### config.mk
export PLATFORM = asap7
export DESIGN_NAME = seg_scan_driver
export DESIGN_NICKNAME = d
export VERILOG_FILES = /design/src/rtl/seg_scan_driver.sv
export SDC_FILE = /design/constraint.sdc
export NUM_CORES = 1
export LEC_CHECK = 0
export ABC_AREA = 1
export BUFFER_PORTS_ARGS = -buffer_cell BUFx2_ASAP7_75t_R
export CORE_UTILIZATION = 30
export CORNER = TC
export DETAILED_ROUTE_END_ITERATION = 6
export MAX_ROUTING_LAYER = M5
export PLACE_DENSITY = 0.57
export SYNTH_ARGS = -nofsm -noshare
export SYNTH_HDL_FRONTEND = slang
export SYNTH_SLANG_ARGS = --single-unit
### constraint.sdc
# times in ps, capacitances in fF
create_clock -name clk -period 350 [get_ports clk]
set_input_delay 70 -clock clk [delete_from_list [all_inputs] [get_ports clk]]
set_output_delay 70 -clock clk [all_outputs]
set_load 1 [all_outputs]
### src/rtl/seg_scan_driver.sv
// seg_scan_driver
//   Time-multiplexed driver for an N-digit common-anode 7-segment display.
//   Each digit is selected for REFRESH_DIV clocks. The first GUARD clocks of
//   every slot keep all anodes off to suppress ghosting. Digit data is latched
//   into shadow registers once per frame so that a frame never tears. Leading
//   zeros can optionally be blanked.
//
// Ports
//   clk         in   system clock, rising edge
//   rst_n       in   synchronous reset, active-low
//   data        in   4*N_DIGITS hex nibbles; data[3:0] is digit 0 (rightmost)
//   dp_en       in   N_DIGITS decimal-point enables, active-high
//   blank       in   1 = display dark (scan keeps running)
//   seg         out  {a,b,c,d,e,f,g}, active-low, registered
//   dp          out  decimal point, active-low, registered
//   anode       out  N_DIGITS digit selects, active-low, registered
//   frame_start out  one-cycle strobe in the cycle after the shadow load
module seg_scan_driver #(
  parameter int unsigned N_DIGITS    = 4,
  parameter int unsigned REFRESH_DIV = 100000,
  parameter int unsigned GUARD       = 2,
  parameter bit          LZ_BLANK    = 1'b0
) (
  input  logic                    clk,
  input  logic                    rst_n,
  input  logic [4*N_DIGITS-1:0]   data,
  input  logic [N_DIGITS-1:0]     dp_en,
  input  logic                    blank,
  output logic [6:0]              seg,
  output logic                    dp,
  output logic [N_DIGITS-1:0]     anode,
  output logic                    frame_start
);

  if (N_DIGITS < 1 || N_DIGITS > 8) begin : g_bad_n_digits
    $fatal(1, "seg_scan_driver: N_DIGITS=%0d outside 1..8", N_DIGITS);
  end
  if (REFRESH_DIV < 2) begin : g_bad_refresh_div
    $fatal(1, "seg_scan_driver: REFRESH_DIV=%0d must be >= 2", REFRESH_DIV);
  end
  if (GUARD >= REFRESH_DIV) begin : g_bad_guard
    $fatal(1, "seg_scan_driver: GUARD=%0d must be < REFRESH_DIV", GUARD);
  end

  localparam int unsigned CNT_W = $clog2(REFRESH_DIV);
  localparam int unsigned IDX_W = (N_DIGITS > 1) ? $clog2(N_DIGITS) : 1;
  localparam logic [CNT_W-1:0] CNT_MAX   = CNT_W'(REFRESH_DIV - 1);
  localparam logic [CNT_W-1:0] CNT_GUARD = CNT_W'(GUARD);
  localparam logic [IDX_W-1:0] IDX_MAX   = IDX_W'(N_DIGITS - 1);

  function automatic logic [6:0] decode(input logic [3:0] nib);
    logic [6:0] s;
    case (nib)
      4'h0: s = 7'b0000001;
      4'h1: s = 7'b1001111;
      4'h2: s = 7'b0010010;
      4'h3: s = 7'b0000110;
      4'h4: s = 7'b1001100;
      4'h5: s = 7'b0100100;
      4'h6: s = 7'b0100000;
      4'h7: s = 7'b0001111;
      4'h8: s = 7'b0000000;
      4'h9: s = 7'b0000100;
      4'hA: s = 7'b0001000;
      4'hB: s = 7'b1100000;
      4'hC: s = 7'b0110001;
      4'hD: s = 7'b1000010;
      4'hE: s = 7'b0110000;
      default: s = 7'b0111000;
    endcase
    return s;
  endfunction

  logic [CNT_W-1:0]        cnt_q, cnt_d;
  logic [IDX_W-1:0]        idx_q, idx_d;
  logic [4*N_DIGITS-1:0]   shadow_data_q, shadow_data_d;
  logic [N_DIGITS-1:0]     shadow_dp_q, shadow_dp_d;
  logic [6:0]              seg_q, seg_d;
  logic                    dp_q, dp_d;
  logic [N_DIGITS-1:0]     anode_q, anode_d;
  logic                    frame_start_q, frame_start_d;

  logic                    cnt_wrap;
  logic                    frame_load;
  logic                    active;
  logic [N_DIGITS-1:0]     lz_sup;
  logic [3:0]              cur_nib;
  logic                    cur_dp;
  logic                    cur_sup;

  always_comb begin
    cnt_wrap   = (cnt_q == CNT_MAX);
    frame_load = cnt_wrap && (idx_q == IDX_MAX);

    cnt_d = cnt_wrap ? '0 : cnt_q + CNT_W'(1);
    idx_d = idx_q;
    if (cnt_wrap) begin
      idx_d = (idx_q == IDX_MAX) ? '0 : idx_q + IDX_W'(1);
    end

    shadow_data_d = shadow_data_q;
    shadow_dp_d   = shadow_dp_q;
    if (frame_load) begin
      shadow_data_d = data;
      shadow_dp_d   = dp_en;
    end
    frame_start_d = frame_load;

    // Digit k>0 is a leading zero when it and every digit above it are 0.
    lz_sup = '0;
    for (int unsigned k = 1; k < N_DIGITS; k++) begin
      lz_sup[k] = 1'b1;
      for (int unsigned j = k; j < N_DIGITS; j++) begin
        if (shadow_data_q[4*j +: 4] != 4'h0) begin
          lz_sup[k] = 1'b0;
        end
      end
    end

    cur_nib = '0;
    cur_dp  = 1'b0;
    cur_sup = 1'b0;
    for (int unsigned k = 0; k < N_DIGITS; k++) begin
      if (idx_q == IDX_W'(k)) begin
        cur_nib = shadow_data_q[4*k +: 4];
        cur_dp  = shadow_dp_q[k];
        cur_sup = lz_sup[k];
      end
    end

    // Dead time and blank share the all-dark output; blank wins over a slot.
    active  = !blank && (cnt_q >= CNT_GUARD);
    anode_d = '1;
    seg_d   = '1;
    dp_d    = 1'b1;
    if (active) begin
      for (int unsigned k = 0; k < N_DIGITS; k++) begin
        if (idx_q == IDX_W'(k)) begin
          anode_d[k] = 1'b0;
        end
      end
      seg_d = (LZ_BLANK && cur_sup) ? '1 : decode(cur_nib);
      dp_d  = ~cur_dp;
    end
  end

  always_ff @(posedge clk) begin
    if (!rst_n) begin
      cnt_q         <= '0;
      idx_q         <= '0;
      shadow_data_q <= '0;
      shadow_dp_q   <= '0;
      seg_q         <= '1;
      dp_q          <= 1'b1;
      anode_q       <= '1;
      frame_start_q <= 1'b0;
    end else begin
      cnt_q         <= cnt_d;
      idx_q         <= idx_d;
      shadow_data_q <= shadow_data_d;
      shadow_dp_q   <= shadow_dp_d;
      seg_q         <= seg_d;
      dp_q          <= dp_d;
      anode_q       <= anode_d;
      frame_start_q <= frame_start_d;
    end
  end

  assign seg         = seg_q;
  assign dp          = dp_q;
  assign anode       = anode_q;
  assign frame_start = frame_start_q;

endmodule
## Word-level counts from Yosys, hierarchy flattened

Memories as Yosys holds them, arrays and structs flattened. A register that Yosys moved wholly into a read port is not among the register bits.
Cells that the tools add are included.
Widths: inputs -> output; s select.

- Register bits: 45
- Memory bits (read-only): 112
- Input bits: 23
- Output and inout port bits: 13
- Word-level logic and storage cells: 37
- Memories: 1

Memory list:

| name | depth | width | read ports | clocked after Yosys merged registers in | wr ports | RTL line | text |
|---|---|---|---|---|---|---|---|
| (name not given) | 16 | 7 | 1 | 1 | 0 | 53 | `case (nib)` |

- Add/subtract/negate cells: 2
- Order comparisons: 1
- Equal/unequal tests: 4
- Multiplexer cells: 13
- Bitwise operators: 2
- Reduce and logical (&&, ||, !) cells: 7

Operator list:

| kind | count |
|---|---|
| $add 17x1->17 const B | 1 |
| $eq 17x17->1 const B | 1 |
| $ge 17x2->1 const B | 1 |
| $mux 4 | 4 |
| $mux 1 | 8 |
| $eq 2x2->1 const B | 2 |
| $add 2x1->2 const B | 1 |
| $eq 2x1->1 const B | 1 |
| $logic_and 1x1->1 | 2 |
| $logic_not 1->1 | 2 |
| $logic_not 2->1 | 1 |
| $mux 2 | 1 |
| $not 1->1 | 2 |
| $reduce_and 2->1 | 1 |
| $reduce_or 2->1 | 1 |

## Depth between registers and ports, before layout

Gate-level depths: netlist of the first run.

- Depth after elaboration: 6
- Depth in mapped cells: 9
- Gate-level depth less buffers: 9

## Worst setup path after synthesis of the first run

OpenSTA, ideal clock, no wires.

- Path type: flip-flop to flip-flop
- Start: register idx_q[1]
- End: register seg_q[3] (netlist: seg[3])
- Setup time: 21.6 ps
- Arrival time: 255.7 ps
- Data required time: 328.4 ps
- Setup slack: 72.7 ps
- Stages on the path, launching flop included: 10
- Path buffers: 0
- Clock period less this slack: 277.3 ps
- Path through: DFFHQNx1 > INVx1 > NOR2x2 > AOI21x1 > INVx2 > OAI21x1 > NAND2x2 > NOR2x1 > NOR2x1 > OAI21x1

- Cells in the longest elaborated chain, start to end: 5
- Elaborated cells between the ends (all ways): 8
- Those cells by class: 3 x eq/ne; 4 x mux; 1 x reduce/logical

Ends and longest elaborated chain:

| item | RTL line | text |
|---|---|---|
| start: declaration | 75 | `logic [IDX_W-1:0] idx_q, idx_d;` |
| start signal: assignment | 159 | `idx_q <= idx_d;` |
| $logic_not 2->1 | 124 | `if (idx_q == IDX_W'(k)) begin` |
| $mux 4 (3 in series) | 124 |  |
| $mux 4 (*) | 124 |  |
| end: declaration | 78 | `logic [6:0] seg_q, seg_d;` |

Every way passes the cells marked *; elsewhere a longest branch is shown, timed or not.
A chain may end at the register's enable or synchronous reset.

## Final worst setup path of the first run

Same ends and word-level chain as after synthesis.

==> results of run 1 <==
registers in the layout (all words and copies together) (netlist names):
register,cells
dp,1
shadow_data_q,16
shadow_dp_q,4
seg,7
anode,4
frame_start,1
idx_q,2
cnt_q,17
power groups by stage:
stage / Clock (mW) / Sequential, mW / Combinational, mW
4_1_cts: 0.0930 / 0.178 / 0.0203
3_5_place_dp: 0 / 0.186 / 0.0203
5_1_grt: 0.0977 / 0.178 / 0.0213
3_3_place_gp: 0 / 0.186 / 0.0202
6_report: 0.0900 / 0.178 / 0.0200
2_1_floorplan: 0 / 0.186 / 0.0128
routing by layer:
layer,wire (um),track usage,vias up
M6,0,-,0
M3,333,0.0921,62
M1,-,-,1134
M5,31,0.0187,0
M2,281,0.0978,1313
M4,29,0.0162,33
M7,0,-,-
cells in the final DEF, fill, tap and decap left out, types with 2 or more instances in the layout:
| cell | count |
|---|---|
| OR3x1 | 3 |
| AO21x1 | 10 |
| AND3x1 | 16 |
| NOR2x1 | 51 |
| NOR3x1 | 3 |
| XOR2x2 | 2 |
| BUFx4 | 5 |
| INVx1 | 51 |
| AOI21x1 | 18 |
| AND4x1 | 4 |
| NAND3x1 | 7 |
| INVx2 | 3 |
| OAI21x1 | 33 |
| BUFx3 | 5 |
| NAND2x2 | 3 |
| AND2x2 | 37 |
| BUFx2 | 37 |
| DFFHQNx1 | 52 |
| NAND2x1 | 31 |
| OA21x2 | 3 |
| NOR2x2 | 2 |
area by class of cell:
type / count / area [um2]
clock buffer: 8 / 0.773
timing repair buffer: 40 / 2.99
inverter: 55 / 2.48
fill: 666 / 89.1
sequential: 52 / 15.2
tap: 86 / 2.51
multi-input combinational: 224 / 22.4
logic make-up after synthesis:
family / count (synthesis) / share of synthesized area
xor gates and xnor gates: 2 / 0.00780
and+or+nand+nor: 157 / 0.360
AOI/OAI and AO/OA: 65 / 0.176
DFF: 52 / 0.369
buffers and inverters: 66 / 0.0866
critical path, cell delays in order, from the launching register on:
cell and delay (ps):
DFFHQNx1 85, INVx1 39, NOR2x2 25, AOI21x1 23, INVx2 10, OAI21x1 48
NAND2x2 20, NOR2x1 20, NOR2x1 17, OAI21x1 14
per-stage QoR:
stage,std cells,power [mW]
after floorplan,342,0.198
after global placement,457,0.206
after detailed placement,457,0.206
after CTS,465,0.291
after global routing,465,0.297
final,465,0.288
final timing paths:
path | cells after the start | end | slack [ps] | from
worst min register to register | 1 | cnt_q[15] | 62 | cnt_q[15]
worst max register to register | 9 | seg[3] | 36 | idx_q[1]
worst min-delay path | 3 | shadow_data_q[13] | 28 | data[13]
worst max-delay path | 9 | seg[3] | 36 | idx_q[1]
==> flow_summary.json, run 1 <==
{
  "ys_warn_count": 1,
  "endpoint_kind": "flop",
  "clock-sinks": 52,
  "grt-ovfl-total": 0,
  "p_comb_frac": 0.069,
  "drv_cap": 0,
  "yosys-top-cells-area": "DFFHQNx1, NOR2x1, OAI21x1",
  "swShare": 0.227,
  "period_minus_slack_ps": 314,
  "htree_levels": 2,
  "worst_pin_slew_ps": 106,
  "synth_area_per_cell_um2": 0.120,
  "gp_congestion": 0.557,
  "worst_hold_slack_ps": 28.0,
  "clock_path_buffers": 2,
  "via_per_inst": 5.47,
  "hold_class": "input port to flop",
  "wirelength_um": 675,
  "fp.dieH_um": 13.7,
  "fin_area_um2": 46.3,
  "ys.flop_type": "DFFHQNx1",
  "p_switching_mw": 0.0654,
  "crit_fanout": 9,
  "yosysTopAreaCell": "DFFHQNx1",
  "synthArstFlopShare": 0,
  "rows": 43,
  "synth_cell_type_count": 24,
  "fmax_mhz": 3190,
  "io_buffers": 35,
  "core-area_um2": 135,
  "grt_pass1_vias": 2511,
  "start_kind": "flop",
  "syn_area_um2": 41.1,
  "syn_inst": 342,
  "p_int_mw": 0.223,
  "seq_power_share": 0.618,
  "synth_top_area_frac": 0.369,
  "drt_first_pass_iters": 3,
  "grt_usage": 0.0600,
  "synth.most_common_cell": "DFFHQNx1",
  "area_delta_synth_final_pct": 12.6,
  "hold_violations": 0,
  "start_util": 0.304,
  "rsz0062_at_grt": "false",
  "setup_tns_ps": 0,
  "postCtsSetupRepairBufs": 0,
  "synth_fp_nets": 365,
  "p_leak_nw": 42.3,
  "cts_tree": "built",
  "n_antenna_cell": 0,
  "drt.antenna.violating_nets": 0,
  "cts_buffers": 5,
  "drt_iter0_drc": 66,
  "clk_pin_slew_ps": 30,
  "vias": 2542,
  "cp.required_ps": 396,
  "max-vdd-ir-drop_v": 0.00178,
  "final_nets": 401,
  "status": "complete, no violations",
  "dpl_cell_area_um2": 45.5,
  "fin_skew_ps": 5.29,
  "utilization": 0.342,
  "cts_hold_buf": 0,
  "ys_ff_latch": 52,
  "critical_path_class": "flop to flop",
  "dpl.hpwl_um": 545,
  "ys_seq_area_frac": 0.369,
  "post_cts_resized": 0,
  "relSlewSlack": 0.668,
  "slew_violations": 0,
  "period_share": 0.896,
  "ios": 36,
  "drive_above_1_share": 0.264,
  "setup_viol": 0,
  "grt_max_degree": 23,
  "power.share.clock": 0.313,
  "arrival_ps": 360,
  "clkLatencyLatePin_ps": 60,
  "place_ws_ps": 34.6,
  "die-area_um2": 188,
  "cts_root_buffer": "BUFx4",
  "fp.dieW_um": 13.7,
  "grt_pass1_wl_um": 1140,
  "power.density_nw_per_um2": 6220,
  "setup_slack_ps": 36.3,
  "drcViolationCount": 0,
  "synth_commonest_cells": "DFFHQNx1, INVx1, NOR2x1",
  "wl_per_cell_um": 1.45
}
No activity file was read; power rests on OpenSTA's default activity.
==> inputs of run 2 (changes only) <==
--- a/config.mk
+++ b/config.mk
@@ -10,7 +10,6 @@
 export CORE_UTILIZATION = 30
 export CORNER = TC
 export DETAILED_ROUTE_END_ITERATION = 6
-export MAX_ROUTING_LAYER = M5
 export PLACE_DENSITY = 0.57
 export SYNTH_ARGS = -nofsm -noshare
 export SYNTH_HDL_FRONTEND = slang
==> run 2 against run 1 <==
Clock power increased by 40%. Worst hold slack lost 0.94 ps. Cell count unchanged. Combinational power about the same. Routed wire length is 1.2% lower. Clock skew up 0.24 ps. Fmax down 0.86%. Via count rose by 0.35%. Sequential cell count is the same. Sequential power about the same. Highest routed layer unchanged.
==> flow_summary.json, run 2 (synthesized netlist as in run 1, its figures left out) <==
{
  "max-vdd-ir-drop_v": 0.00210,
  "vias": 2551,
  "hold_class": "input port to flop",
  "start_util": 0.304,
  "p_leak_nw": 43.1,
  "min_to": "shadow_data_q[13]",
  "cts_buffers": 5,
  "place_ws_ps": 33.8,
  "grt_pass1_wl_um": 1130,
  "postCtsSetupRepairBufs": 0,
  "grt_usage": 0.0460,
  "fp.dieW_um": 13.7,
  "drcViolationCount": 0,
  "p_int_mw": 0.253,
  "arrival_ps": 363,
  "die-area_um2": 188,
  "fill_cells": 672,
  "fmax_mhz": 3160,
  "io_buffers": 35,
  "setup_slack_ps": 33.6,
  "p_switching_mw": 0.0707,
  "reg2reg_depth": 9,
  "final_common_cell": "DFFHQNx1",
  "grt_max_degree": 23,
  "largest_register_ffs": 17,
  "post_cts_resized": 0,
  "via_per_inst": 5.49,
  "r2r-end": "seg[3]",
  "clk_pin_slew_ps": 31,
  "clock_path_buffers": 2,
  "power.density_nw_per_um2": 6930,
  "grt_pass1_vias": 2589,
  "drive_above_1_share": 0.264,
  "ios": 36,
  "slew_violations": 0,
  "layout_common_cells": "DFFHQNx1, INVx1, NOR2x1",
  "utilization": 0.345,
  "drt_iter0_drc": 21,
  "cts_hold_buf": 0,
  "fp.dieH_um": 13.7,
  "final_nets": 401,
  "endpoint_kind": "flop",
  "hold_violations": 0,
  "hp-start": "data[13]",
  "period_share": 0.904,
  "gp_congestion": 0.526,
  "relSlewSlack": 0.674,
  "core-area_um2": 135,
  "cts_tree": "built",
  "seq_power_share": 0.549,
  "setup_tns_ps": 0,
  "cp.required_ps": 396,
  "start_kind": "flop",
  "worst_pin_slew_ps": 104,
  "n_antenna_cell": 0,
  "clock-sinks": 52,
  "cts_root_buffer": "BUFx4",
  "rows": 43,
  "fin_skew_ps": 5.53,
  "p_comb_frac": 0.062,
  "critical_path_class": "flop to flop",
  "rsz0062_at_grt": "false",
  "route.m4.wl_um": 28,
  "status": "complete, no violations",
  "hold_depth": 3,
  "m2Wirelength_um": 269,
  "clkLatencyLatePin_ps": 61,
  "dpl.hpwl_um": 543,
  "drt.antenna.violating_nets": 0,
  "drt_first_pass_iters": 2,
  "crit_fanout": 9,
  "dr_wl_m3_um": 339,
  "wirelength_um": 667,
  "worst_hold_slack_ps": 27.1,
  "power.share.clock": 0.389,
  "r2r_start": "idx_q[1]",
  "wl_per_cell_um": 1.43,
  "area_delta_synth_final_pct": 13.7,
  "drv_cap": 0,
  "setup_viol": 0,
  "htree_levels": 2,
  "grt-ovfl-total": 0,
  "swShare": 0.218,
  "reg2reg_slack_ps": 34,
  "regMostFlops": "cnt_q",
  "period_minus_slack_ps": 316
}
## run 2: area by class of cell
cell class / count / area [um2] / area share
tap: 86 / 2.51 / 0.0536
sequential: 52 / 15.2 / 0.324
clock buffer: 7 / 1.15 / 0.0246
timing repair buffer: 40 / 2.99 / 0.0639
inverter: 55 / 2.48 / 0.0530
clock inverter: 1 / 0.0729 / 0.00156
multi-input combinational: 224 / 22.4 / 0.479
## run 2: how the worst max path moves through the flow
stage / from / to / slack, ps / depth (start not counted)
global placement: idx_q[1] / seg[3] / 40 / 9
CTS: idx_q[1] / seg[3] / 32 / 9
floorplan: idx_q[1] / seg[3] / 73 / 9
global route: idx_q[1] / seg[3] / 20 / 9
finish: idx_q[1] / seg[3] / 34 / 9
detailed placement: idx_q[1] / seg[3] / 34 / 9
## run 2: per-layer routing
layer,GRT usage,up-vias,part of all wire
M6,0,0,0
M5,0.0180,0,0.045
M7,0,-,0
M1,-,1134,-
M4,0.0146,30,0.042
M2,0.0954,1317,0.40
M3,0.0954,70,0.51
## run 2: power groups by stage
stage          sequential, mW  combinational, mW  clock [mW]
2_1_floorplan           0.186             0.0128           0
3_3_place_gp            0.186             0.0202           0
3_5_place_dp            0.186             0.0202           0
4_1_cts                 0.178             0.0203       0.129
5_1_grt                 0.178             0.0213       0.133
6_report                0.178             0.0200       0.126
## run 2: critical path, cell delays in order (launching register included)
cell      delay (ps)
DFFHQNx1          86
INVx1             39
NOR2x2            25
AOI21x1           23
INVx2             10
OAI21x1           48
NAND2x2           20
NOR2x1            20
NOR2x1            17
OAI21x1           14
## run 2: per-stage QoR
step                      power [mW]  instances  cell area (um2)
final                          0.324        465             46.7
after detailed placement       0.206        457             45.5
after CTS                      0.327        465             46.7
after global placement         0.206        457             45.5
after floorplan                0.198        342             41.1
after global routing           0.332        465             46.7
